### src/rtl/ifetch_queue.sv
// rtl/ifetch_queue.sv - instruction fetch queue between the PC stage and decode
//
// Issues the current fetch address over a req/gnt memory channel, tracks
// accepted-but-unanswered requests, collects in-order responses into an
// instruction FIFO and hands instruction + address to decode (valid/ready).
// A redirect (flush) empties the FIFO and marks every outstanding request for
// discard, so stale responses drain without reaching decode.
//
// Optional feature: define IFETCH_QUEUE_BYPASS_EN to forward a response
// straight to decode in the same cycle when the FIFO is empty.
//
// Ports:
//   clk          system clock, rising edge
//   reset        asynchronous active-low reset
//   pc           fetch address from the PC stage
//   flush        redirect; kills queued and in-flight fetches
//   pc_stall     pc was not accepted this cycle, PC stage must hold
//   imem_req     fetch request valid
//   imem_addr    fetch address (equals pc)
//   imem_gnt     memory accepts the request this cycle
//   imem_rvalid  in-order response valid
//   imem_rdata   instruction word of the response
//   inst_valid   instruction available to decode
//   inst         instruction word at FIFO head
//   inst_pc      address of inst
//   inst_ready   decode consumes the head this cycle

module ifetch_queue #(
    parameter int DEPTH   = 4,
    parameter int MAX_OUT = 2
) (
    input  logic        clk,
    input  logic        reset,
    input  logic [31:0] pc,
    input  logic        flush,
    output logic        pc_stall,
    output logic        imem_req,
    output logic [31:0] imem_addr,
    input  logic        imem_gnt,
    input  logic        imem_rvalid,
    input  logic [31:0] imem_rdata,
    output logic        inst_valid,
    output logic [31:0] inst,
    output logic [31:0] inst_pc,
    input  logic        inst_ready
);

    localparam int OW = $clog2(MAX_OUT + 1);
    localparam int CW = $clog2(DEPTH + 1);
    localparam int PW = $clog2(DEPTH);
    localparam int AW = (MAX_OUT > 1) ? $clog2(MAX_OUT) : 1;

    localparam logic [OW-1:0] ONE_O = OW'(1);
    localparam logic [CW-1:0] ONE_C = CW'(1);
    localparam logic [PW-1:0] ONE_P = PW'(1);

    logic [OW-1:0] out_cnt;
    logic [OW-1:0] discard_cnt;
    logic [CW-1:0] fifo_cnt;
    logic [PW-1:0] rd_ptr;
    logic [PW-1:0] wr_ptr;
    logic [31:0]   fifo_data [DEPTH];
    logic [31:0]   fifo_addr [DEPTH];

    // Address queue: remembers the pc of every accepted request so that the
    // in-order response can be tagged with its address.
    logic [AW-1:0] aq_rd;
    logic [AW-1:0] aq_wr;
    logic [31:0]   aq_mem [MAX_OUT];

    logic          accept;
    logic          resp;
    logic          keep;
    logic          fifo_push;
    logic          fifo_pop;
    logic          fifo_empty;
    logic [31:0]   resp_addr;
    logic [31:0]   reserved;

    function automatic logic [AW-1:0] aq_next(input logic [AW-1:0] p);
        return (32'(p) == 32'(MAX_OUT - 1)) ? '0 : p + AW'(1);
    endfunction

    // Slots already spoken for: entries in the FIFO plus responses still to
    // come that will land there (outstanding minus those marked for discard).
    // Issuing only while this is below DEPTH means the FIFO can never overflow.
    assign reserved   = 32'(fifo_cnt) + 32'(out_cnt) - 32'(discard_cnt);

    assign imem_req   = reset & ~flush & (32'(out_cnt) < 32'(MAX_OUT)) &
                        (reserved < 32'(DEPTH));
    assign imem_addr  = pc;
    assign accept     = imem_req & imem_gnt;
    assign pc_stall   = ~accept;

    // A response with nothing outstanding is a protocol violation: ignore it.
    assign resp       = imem_rvalid & (out_cnt != '0);
    // A response arriving in the flush cycle belongs to the old path.
    assign keep       = resp & (discard_cnt == '0) & ~flush;
    assign resp_addr  = aq_mem[aq_rd];
    assign fifo_empty = (fifo_cnt == '0);

`ifdef IFETCH_QUEUE_BYPASS_EN
    logic bypass;
    assign bypass = keep & fifo_empty;

    always_comb begin
        inst_valid = (~fifo_empty & ~flush) | bypass;
        inst       = fifo_data[rd_ptr];
        inst_pc    = fifo_addr[rd_ptr];
        if (bypass) begin
            inst    = imem_rdata;
            inst_pc = resp_addr;
        end
    end

    // Bypass only happens with an empty FIFO, so it never overlaps a pop.
    assign fifo_pop  = ~fifo_empty & ~flush & inst_ready;
    assign fifo_push = keep & ~(bypass & inst_ready);
`else
    always_comb begin
        inst_valid = ~fifo_empty & ~flush;
        inst       = fifo_data[rd_ptr];
        inst_pc    = fifo_addr[rd_ptr];
    end

    assign fifo_pop  = inst_valid & inst_ready;
    assign fifo_push = keep;
`endif

    // Outstanding-request and discard bookkeeping
    always_ff @(posedge clk or negedge reset) begin
        if (!reset) begin
            out_cnt     <= '0;
            discard_cnt <= '0;
            aq_rd       <= '0;
            aq_wr       <= '0;
        end else begin
            case ({accept, resp})
                2'b10:   out_cnt <= out_cnt + ONE_O;
                2'b01:   out_cnt <= out_cnt - ONE_O;
                default: out_cnt <= out_cnt;
            endcase

            // No request is issued during flush, so everything still
            // outstanding afterwards is old-path and must be dropped.
            if (flush) begin
                discard_cnt <= out_cnt - OW'(resp);
            end else if (resp && (discard_cnt != '0)) begin
                discard_cnt <= discard_cnt - ONE_O;
            end

            // The address queue is not cleared on flush: discarded responses
            // still have to pop their entries in order.
            if (accept) begin
                aq_wr <= aq_next(aq_wr);
            end
            if (resp) begin
                aq_rd <= aq_next(aq_rd);
            end
        end
    end

    always_ff @(posedge clk) begin
        if (accept) begin
            aq_mem[aq_wr] <= pc;
        end
    end

    // Instruction FIFO control
    always_ff @(posedge clk or negedge reset) begin
        if (!reset) begin
            fifo_cnt <= '0;
            rd_ptr   <= '0;
            wr_ptr   <= '0;
        end else if (flush) begin
            fifo_cnt <= '0;
            rd_ptr   <= wr_ptr;
        end else begin
            if (fifo_push) begin
                wr_ptr <= wr_ptr + ONE_P;
            end
            if (fifo_pop) begin
                rd_ptr <= rd_ptr + ONE_P;
            end
            case ({fifo_push, fifo_pop})
                2'b10:   fifo_cnt <= fifo_cnt + ONE_C;
                2'b01:   fifo_cnt <= fifo_cnt - ONE_C;
                default: fifo_cnt <= fifo_cnt;
            endcase
        end
    end

    always_ff @(posedge clk) begin
        if (fifo_push) begin
            fifo_data[wr_ptr] <= imem_rdata;
            fifo_addr[wr_ptr] <= resp_addr;
        end
    end

endmodule

### config.mk
export PLATFORM = asap7
export DESIGN_NAME = ifetch_queue
export DESIGN_NICKNAME = d
export VERILOG_FILES = /design/src/rtl/ifetch_queue.sv
export SDC_FILE = /design/constraint.sdc
export NUM_CORES = 1
export LEC_CHECK = 0
export BUFFER_PORTS_ARGS = -buffer_cell BUFx2_ASAP7_75t_R
export CORE_MARGIN = 1
export CORE_UTILIZATION = 55
export CORNER = TC
export CTS_BUF_LIST = BUFx4_ASAP7_75t_R
export DETAILED_ROUTE_END_ITERATION = 8
export GPL_TIMING_DRIVEN = 0
export MAX_ROUTING_LAYER = M5
export PLACE_DENSITY = 0.8
export SLEW_MARGIN = 15
export SYNTH_ARGS = -nofsm -noshare
export SYNTH_HDL_FRONTEND = slang
export SYNTH_SLANG_ARGS = --single-unit
### constraint.sdc
# times in ps, capacitances in fF
create_clock -name clk -period 400 [get_ports clk]
set_clock_uncertainty 15 [all_clocks]
set_input_delay 40 -clock clk [delete_from_list [all_inputs] [get_ports clk]]
set_output_delay 40 -clock clk [all_outputs]
set_load 10 [all_outputs]
==> results of run 1 <==
==> critical path, stage by stage, from the launching register on <==
cell and delay (ps):
DFFASRHQNx1 79, FAx1 70, BUFx3 28, OA21x2 24, OA211x2 33, OR3x1 35, BUFx12 29, INVx5 8
BUFx12f 18
==> metrics by stage <==
step / cells / TNS (ps)
2_1_floorplan: 1774 / 0
3_3_place_gp: 2089 / -1443
3_5_place_dp: 2089 / -1886
4_1_cts: 2509 / -2744
5_1_grt: 2543 / -2784
6_report: 2543 / -1305
==> Yosys cell counts, drive strengths merged <==
| library cell | count | area share, % |
|---|---|---|
| OA21 | 36 | 1.6 |
| NAND2 | 101 | 4.0 |
| NOR2 | 359 | 14 |
| AND2 | 5 | 0.19 |
| XOR2 | 2 | 0.14 |
| AND3 | 44 | 1.8 |
| AO21 | 455 | 19 |
| OAI21 | 4 | 0.21 |
| TIEHI | 1 | 0.019 |
| AO32 | 1 | 0.052 |
| XNOR2 | 8 | 0.57 |
| BUF | 158 | 7.2 |
| AO221 | 1 | 0.065 |
| INV | 175 | 3.5 |
| AOI21 | 2 | 0.10 |
| FA | 2 | 0.18 |
| AND4 | 1 | 0.045 |
| DFFASRHQN | 13 | 2.2 |
| DFFHQN | 320 | 41 |
| AND5 | 2 | 0.26 |
| OA31 | 1 | 0.097 |
| NAND3 | 1 | 0.071 |
| OAI22 | 1 | 0.065 |
| OR3 | 3 | 0.12 |
| OA211 | 66 | 3.4 |
==> worst max path at each step <==
stage	startpoint	cells after the start	to
floorplan	out_cnt[1]$_DFFE_PN0P_	8	aq_mem[1][0]$_DFFE_PP_
global placement	out_cnt[1]$_DFFE_PN0P_	8	pc_stall
detailed placement	out_cnt[1]$_DFFE_PN0P_	8	pc_stall
CTS	fifo_cnt[1]$_DFFE_PN0P_	9	pc_stall
global route	fifo_cnt[1]$_DFFE_PN0P_	8	pc_stall
finish	fifo_cnt[1]$_DFFE_PN0P_	8	pc_stall
==> registers in the layout (all words and copies together), names as in the netlist <==
signal / count
discard_cnt: 2
aq_wr: 1
rd_ptr: 2
fifo_cnt: 3
fifo_data: 128
wr_ptr: 2
aq_rd: 1
out_cnt: 2
aq_mem: 64
fifo_addr: 128
==> power groups by stage <==
stage / Sequential (mW) / Clock [mW] / Combinational (mW)
after floorplan: 2.24 / 0 / 2.43
after global placement: 2.27 / 0 / 2.82
after detailed placement: 2.27 / 0 / 2.84
after CTS: 2.24 / 0.704 / 3.16
after global routing: 2.29 / 0.741 / 3.61
final: 2.27 / 0.705 / 3.49
==> logic make-up (layout without fill, tap and decap cells) <==
group / after synthesis / count (layout) / synth area share (%)
compound gates: 567 / 567 / 24.3
simple gates: 516 / 516 / 20.4
flops: 333 / 333 / 43.6
buf+inv: 333 / 954 / 10.7
xor+xnor: 10 / 10 / 0.712
fa+ha+maj: 2 / 2 / 0.181
other cells: 1 / 13 / 0.0194
==> cell type report <==
class,instances,area [um^2]
Buffer,156,19.8
Clock buffer,77,7.86
Clock inverter,15,0.889
Fill cell,1885,110
Inverter,175,7.87
Multi-Input combinational cell,1095,105
Sequential cell,333,98.2
Tap cell,148,4.32
Tie cell,13,0.569
Timing Repair Buffer,531,48.7
==> routing by layer <==
| metal | global-route usage [%] | part of all wire [%] |
|---|---|---|
| M2 | 28.5 | 36 |
| M6 | - | 0 |
| M4 | 3.05 | 11 |
| M3 | 25.4 | 50 |
| M5 | 2.70 | 2.7 |
| M7 | - | 0 |
==> timing repair <==
action,CTS,global route
endpoints found under the hold margin,215,2
setup buffers,16,22
endpoints found under the setup margin,133,125
gates cloned,4,18
pin swaps,37,10
resized for setup,206,212
hold buffers,309,2
==> flow_metrics.py, run 1 <==
metrics = {
    "pwr": {
        "peakVddDrop_v": 0.00880,
        "power_switching_mw": 2.46,
        "power_mw": 6.46,
        "seqPwrFrac_pct": 35.1,
        "swShare_pct": 38.0,
        "powerDensity_nw_per_um2": 22000,
        "power.share.clock_pct": 10.9,
        "power.leakage_nw": 269,
        "combinationalPowerShare_pct": 54.0,
        "power.internal_mw": 4.00,
    },
    "worst_setup_path": {
        "cp.arrival_ps": 430,
        "r2r_end": "aq_mem[1][16]$_DFFE_PP_",
        "r2r_start": "fifo_cnt[1]$_DFFE_PN0P_",
        "worst-setup-path-type": "reg -> out",
        "required_ps": 345,
        "critPathLaunchType": "register",
        "reg2reg_depth": 9,
        "rrSetupSlack_ps": -19,
        "critPathMaxFanout": 4,
        "cp-end-kind": "output pin",
    },
    "timing": {
        "fin_ws_ps": -85.2,
        "worst_hold_slack_ps": 12.2,
        "tightest_slew_ps": 69.0,
        "rsz0062_at_grt": "true",
        "max_slew_margin_pct": 78.4,
        "hold_viol": 0,
        "fmax_mhz": 2060,
        "finalCritPeriodShare_pct": 121,
        "maxSlewViolCount": 0,
        "setup_viol": 101,
        "period_needed_ps": 485,
    },
    "logic_synthesis": {
        "ys_ff_latch": 333,
        "netlist_instances": 1762,
        "synth_cell_types": 34,
        "yosysSeqAreaShare_pct": 43.6,
        "avgSynthCellArea_um2": 0.128,
        "synth_area_um2": 225,
        "synth_warnings": 1,
    },
    "min_path": {
        "worstHoldStart": "pc[1]",
        "whs_endpoint": "aq_mem[0][1]$_DFFE_PP_",
        "whs_path_depth": 6,
        "hp-class": "in -> reg",
    },
    "cts": {
        "max-clock-path-buffers": 3,
        "cts_made_buffers": 56,
        "cts.sinks": 333,
        "root_buffer": "BUFx4",
        "cts_tree": "built",
        "htreeDepth": 2,
        "path_clk_slew_ps": 19,
        "insertion_delay_ps": 103,
    },
    "placement": {
        "gp_congestion": 0.639,
        "place_hpwl_um": 3360,
        "placement.setup.worst_slack_ps": -50.7,
        "place_area_um2": 242,
        "portBuffers": 167,
    },
    "routing": {
        "wl_m3_um": 2700,
        "remaining_drc_errors": 0,
        "wirelength_um": 5370,
        "drt_first_pass_iters": 4,
        "drt_iter0_drc": 332,
        "wl_m2_um": 1960,
        "dr_wl_m4_um": 567,
        "wl_per_cell_um": 2.11,
        "ant_nets": 0,
        "viasPerCell": 6.85,
        "num_vias": 17400,
    },
    "layout": {
        "n_antenna_cell": 0,
        "final_common_cell": "BUFx2",
        "area_growth_pct": 30.5,
        "final_nets": 2433,
        "layout_common_cells": "BUFx2 (476), DFFHQNx1 (320), NOR2x1 (313), AO21x1 (295), INVx1 (170)",
        "drive_above_1_share_pct": 46.5,
        "stdcell_area_um2": 294,
        "fin_util_pct": 72.8,
    },
    "floorplan": {
        "die_w_um": 22.2,
        "ios": 169,
        "core_um2": 404,
        "die-area_um2": 494,
        "die_h_um": 22.2,
        "rows": 74,
        "initial_utilization_pct": 55.8,
    },
    "grt": {
        "grt_first_pass_wirelength_um": 8030,
        "grt_max_degree": 15,
        "grt_pass1_vias": 16100,
        "grt_use_total_pct": 16.0,
        "overflow": 0,
    },
    "status": {
        "status": "finished with violations",
        "violations": "negative setup slack",
    },
    "run": {
        "cap_viol_max_count": 0,
    },
}
(Power assumes the default switching activity.)
==> run 2: changes to the inputs <==
BUFFER_PORTS_ARGS = -buffer_cell BUFx3_ASAP7_75t_R   (was -buffer_cell BUFx2_ASAP7_75t_R)
==> flow_metrics.py, run 2 (synthesis gave the netlist of run 1 again) <==
metrics = {
    "timing": {
        "period_needed_ps": 467,
        "rsz0062_at_grt": "true",
        "fmax_mhz": 2140,
        "maxSlewViolCount": 0,
        "tightest_slew_ps": 70.2,
        "fin_ws_ps": -67.1,
        "hold_viol": 0,
        "finalCritPeriodShare_pct": 117,
        "max_slew_margin_pct": 78.1,
        "setup_viol": 122,
    },
    "routing": {
        "wl_per_cell_um": 2.18,
        "num_vias": 17800,
        "wirelength_um": 5580,
        "ant_nets": 0,
        "viasPerCell": 6.94,
        "remaining_drc_errors": 0,
        "drt_iter0_drc": 348,
        "drt_first_pass_iters": 4,
    },
    "pwr": {
        "power_mw": 6.58,
        "power_switching_mw": 2.48,
        "swShare_pct": 37.7,
        "power.share.clock_pct": 10.6,
        "power.internal_mw": 4.10,
        "peakVddDrop_v": 0.00892,
        "power.leakage_nw": 282,
        "powerDensity_nw_per_um2": 22000,
        "seqPwrFrac_pct": 34.3,
        "combinationalPowerShare_pct": 55.1,
    },
    "floorplan": {
        "die-area_um2": 494,
        "rows": 74,
        "initial_utilization_pct": 55.8,
        "die_w_um": 22.2,
        "die_h_um": 22.2,
        "core_um2": 404,
        "ios": 169,
    },
    "grt": {
        "overflow": 0,
        "grt_first_pass_wirelength_um": 7980,
        "grt_max_degree": 18,
        "grt_pass1_vias": 16000,
        "grt_use_total_pct": 15.9,
    },
    "placement": {
        "place_inst": 2089,
        "portBuffers": 167,
        "gp_congestion": 0.626,
        "place_area_um2": 245,
        "place_hpwl_um": 3390,
    },
    "layout": {
        "stdcell_area_um2": 299,
        "drive_above_1_share_pct": 46.2,
        "area_growth_pct": 33.0,
        "final_nets": 2454,
        "n_antenna_cell": 0,
        "fin_cells": 2559,
        "final_common_cell": "BUFx2",
        "layout_common_cells": "BUFx2 (367), NOR2x1 (330), DFFHQNx1 (320), AO21x1 (295), INVx1 (170)",
        "top_regs": "fifo_addr (128), fifo_data (128), aq_mem (64)",
    },
    "worst_setup_path": {
        "worst-setup-path-type": "reg -> out",
        "critPathLaunchType": "register",
        "critPathMaxFanout": 4,
        "required_ps": 345,
        "cp-end-kind": "output pin",
        "rrSetupSlack_ps": -24,
        "cp.arrival_ps": 412,
    },
    "run": {
        "cap_viol_max_count": 0,
    },
    "cts": {
        "path_clk_slew_ps": 17,
        "insertion_delay_ps": 107,
        "max-clock-path-buffers": 3,
        "htreeDepth": 2,
        "cts_made_buffers": 56,
        "cts_tree": "built",
        "root_buffer": "BUFx4",
        "cts.sinks": 333,
    },
    "status": {
        "status": "finished with violations",
        "violations": "negative setup slack",
    },
    "min_path": {
        "hp-class": "in -> reg",
    },
}
## run 2: changes by cell type in the layout (fill, tap and decap cells not counted)
cell	previous run	this run
BUFx2	476	367
BUFx3	55	156
NOR2x1	313	330
NOR2x2	46	29
BUFx12f	54	70
BUFx6f	95	109
INVx2	16	10
NAND2x1	100	98
NAND2x2	1	3
BUFx12	1	0
INVx4	0	1
## run 2: metrics by stage
step	TNS (ps)	hold slack, ps	utilization (%)	setup slack [ps]
6_report	-1462	8.56	74.2	-67.1
5_1_grt	-2888	1.46	74.2	-84.0
4_1_cts	-411	2.04	69.4	-71.5
3_5_place_dp	-1802	26.7	60.6	-44.4
3_3_place_gp	-1440	27.0	60.6	-37.7
2_1_floorplan	0	3.84	-	1.89
## run 2: repair_timing
item | CTS | global route
endpoints found under the setup margin | 133 | 125
hold endpoints to repair | 215 | 33
hold buffers | 307 | 24
pin swaps | 8 | 27
setup buffers | 9 | 39
cloned | 3 | 27
gates resized for setup | 130 | 275
## run 2: power groups by stage
stage | Combinational (mW) | Clock [mW] | Sequential [mW]
detailed placement | 2.91 | 0 | 2.27
global route | 3.74 | 0.733 | 2.28
floorplan | 2.43 | 0 | 2.24
global placement | 2.88 | 0 | 2.27
CTS | 3.19 | 0.696 | 2.24
finish | 3.62 | 0.699 | 2.26
## run 2: final timing paths
path	startpoint	to	cells past startpoint
min	pc[0]	aq_mem[1][0]$_DFFE_PP_	6
min reg2reg	aq_mem[1][3]$_DFFE_PP_	aq_mem[1][3]$_DFFE_PP_	2
max reg2reg	discard_cnt[1]$_DFFE_PN0P_	aq_mem[0][12]$_DFFE_PP_	13
max in group asynchronous	reset	fifo_cnt[0]$_DFFE_PN0P_	8
max	discard_cnt[1]$_DFFE_PN0P_	imem_req	9
min in group asynchronous	reset	wr_ptr[0]$_DFFE_PN0P_	7
## run 2: area by class of cell
| cell class | instances | area, um^2 |
|---|---|---|
| well taps | 148 | 4.32 |
| multi-input cells | 1095 | 105 |
| clock inverters | 10 | 0.627 |
| plain buffers | 156 | 20.7 |
| clock buffers | 77 | 7.86 |
| flip-flops and latches | 333 | 98.2 |
| inverters | 175 | 7.87 |
| fillers | 1792 | 104 |
| tie cells | 13 | 0.569 |
| repair buffers | 552 | 54.7 |
## run 2: routing by layer
layer	track usage [%]	wire length (um)	vias up
M1	-	-	6897
M2	28.3	2020	9452
M3	25.4	2790	1225
M4	2.87	609	176
M5	2.93	160	0
M6	-	0	0
M7	-	0	-
## run 2: critical path, stage by stage (launching register included)
cell	delay [ps]
DFFASRHQNx1	68
INVx2	18
FAx1	46
BUFx3	29
OAI21x1	18
NAND2x1	20
XNOR2x2	36
AO32x1	29
AND2x2	21
BUFx6f	22
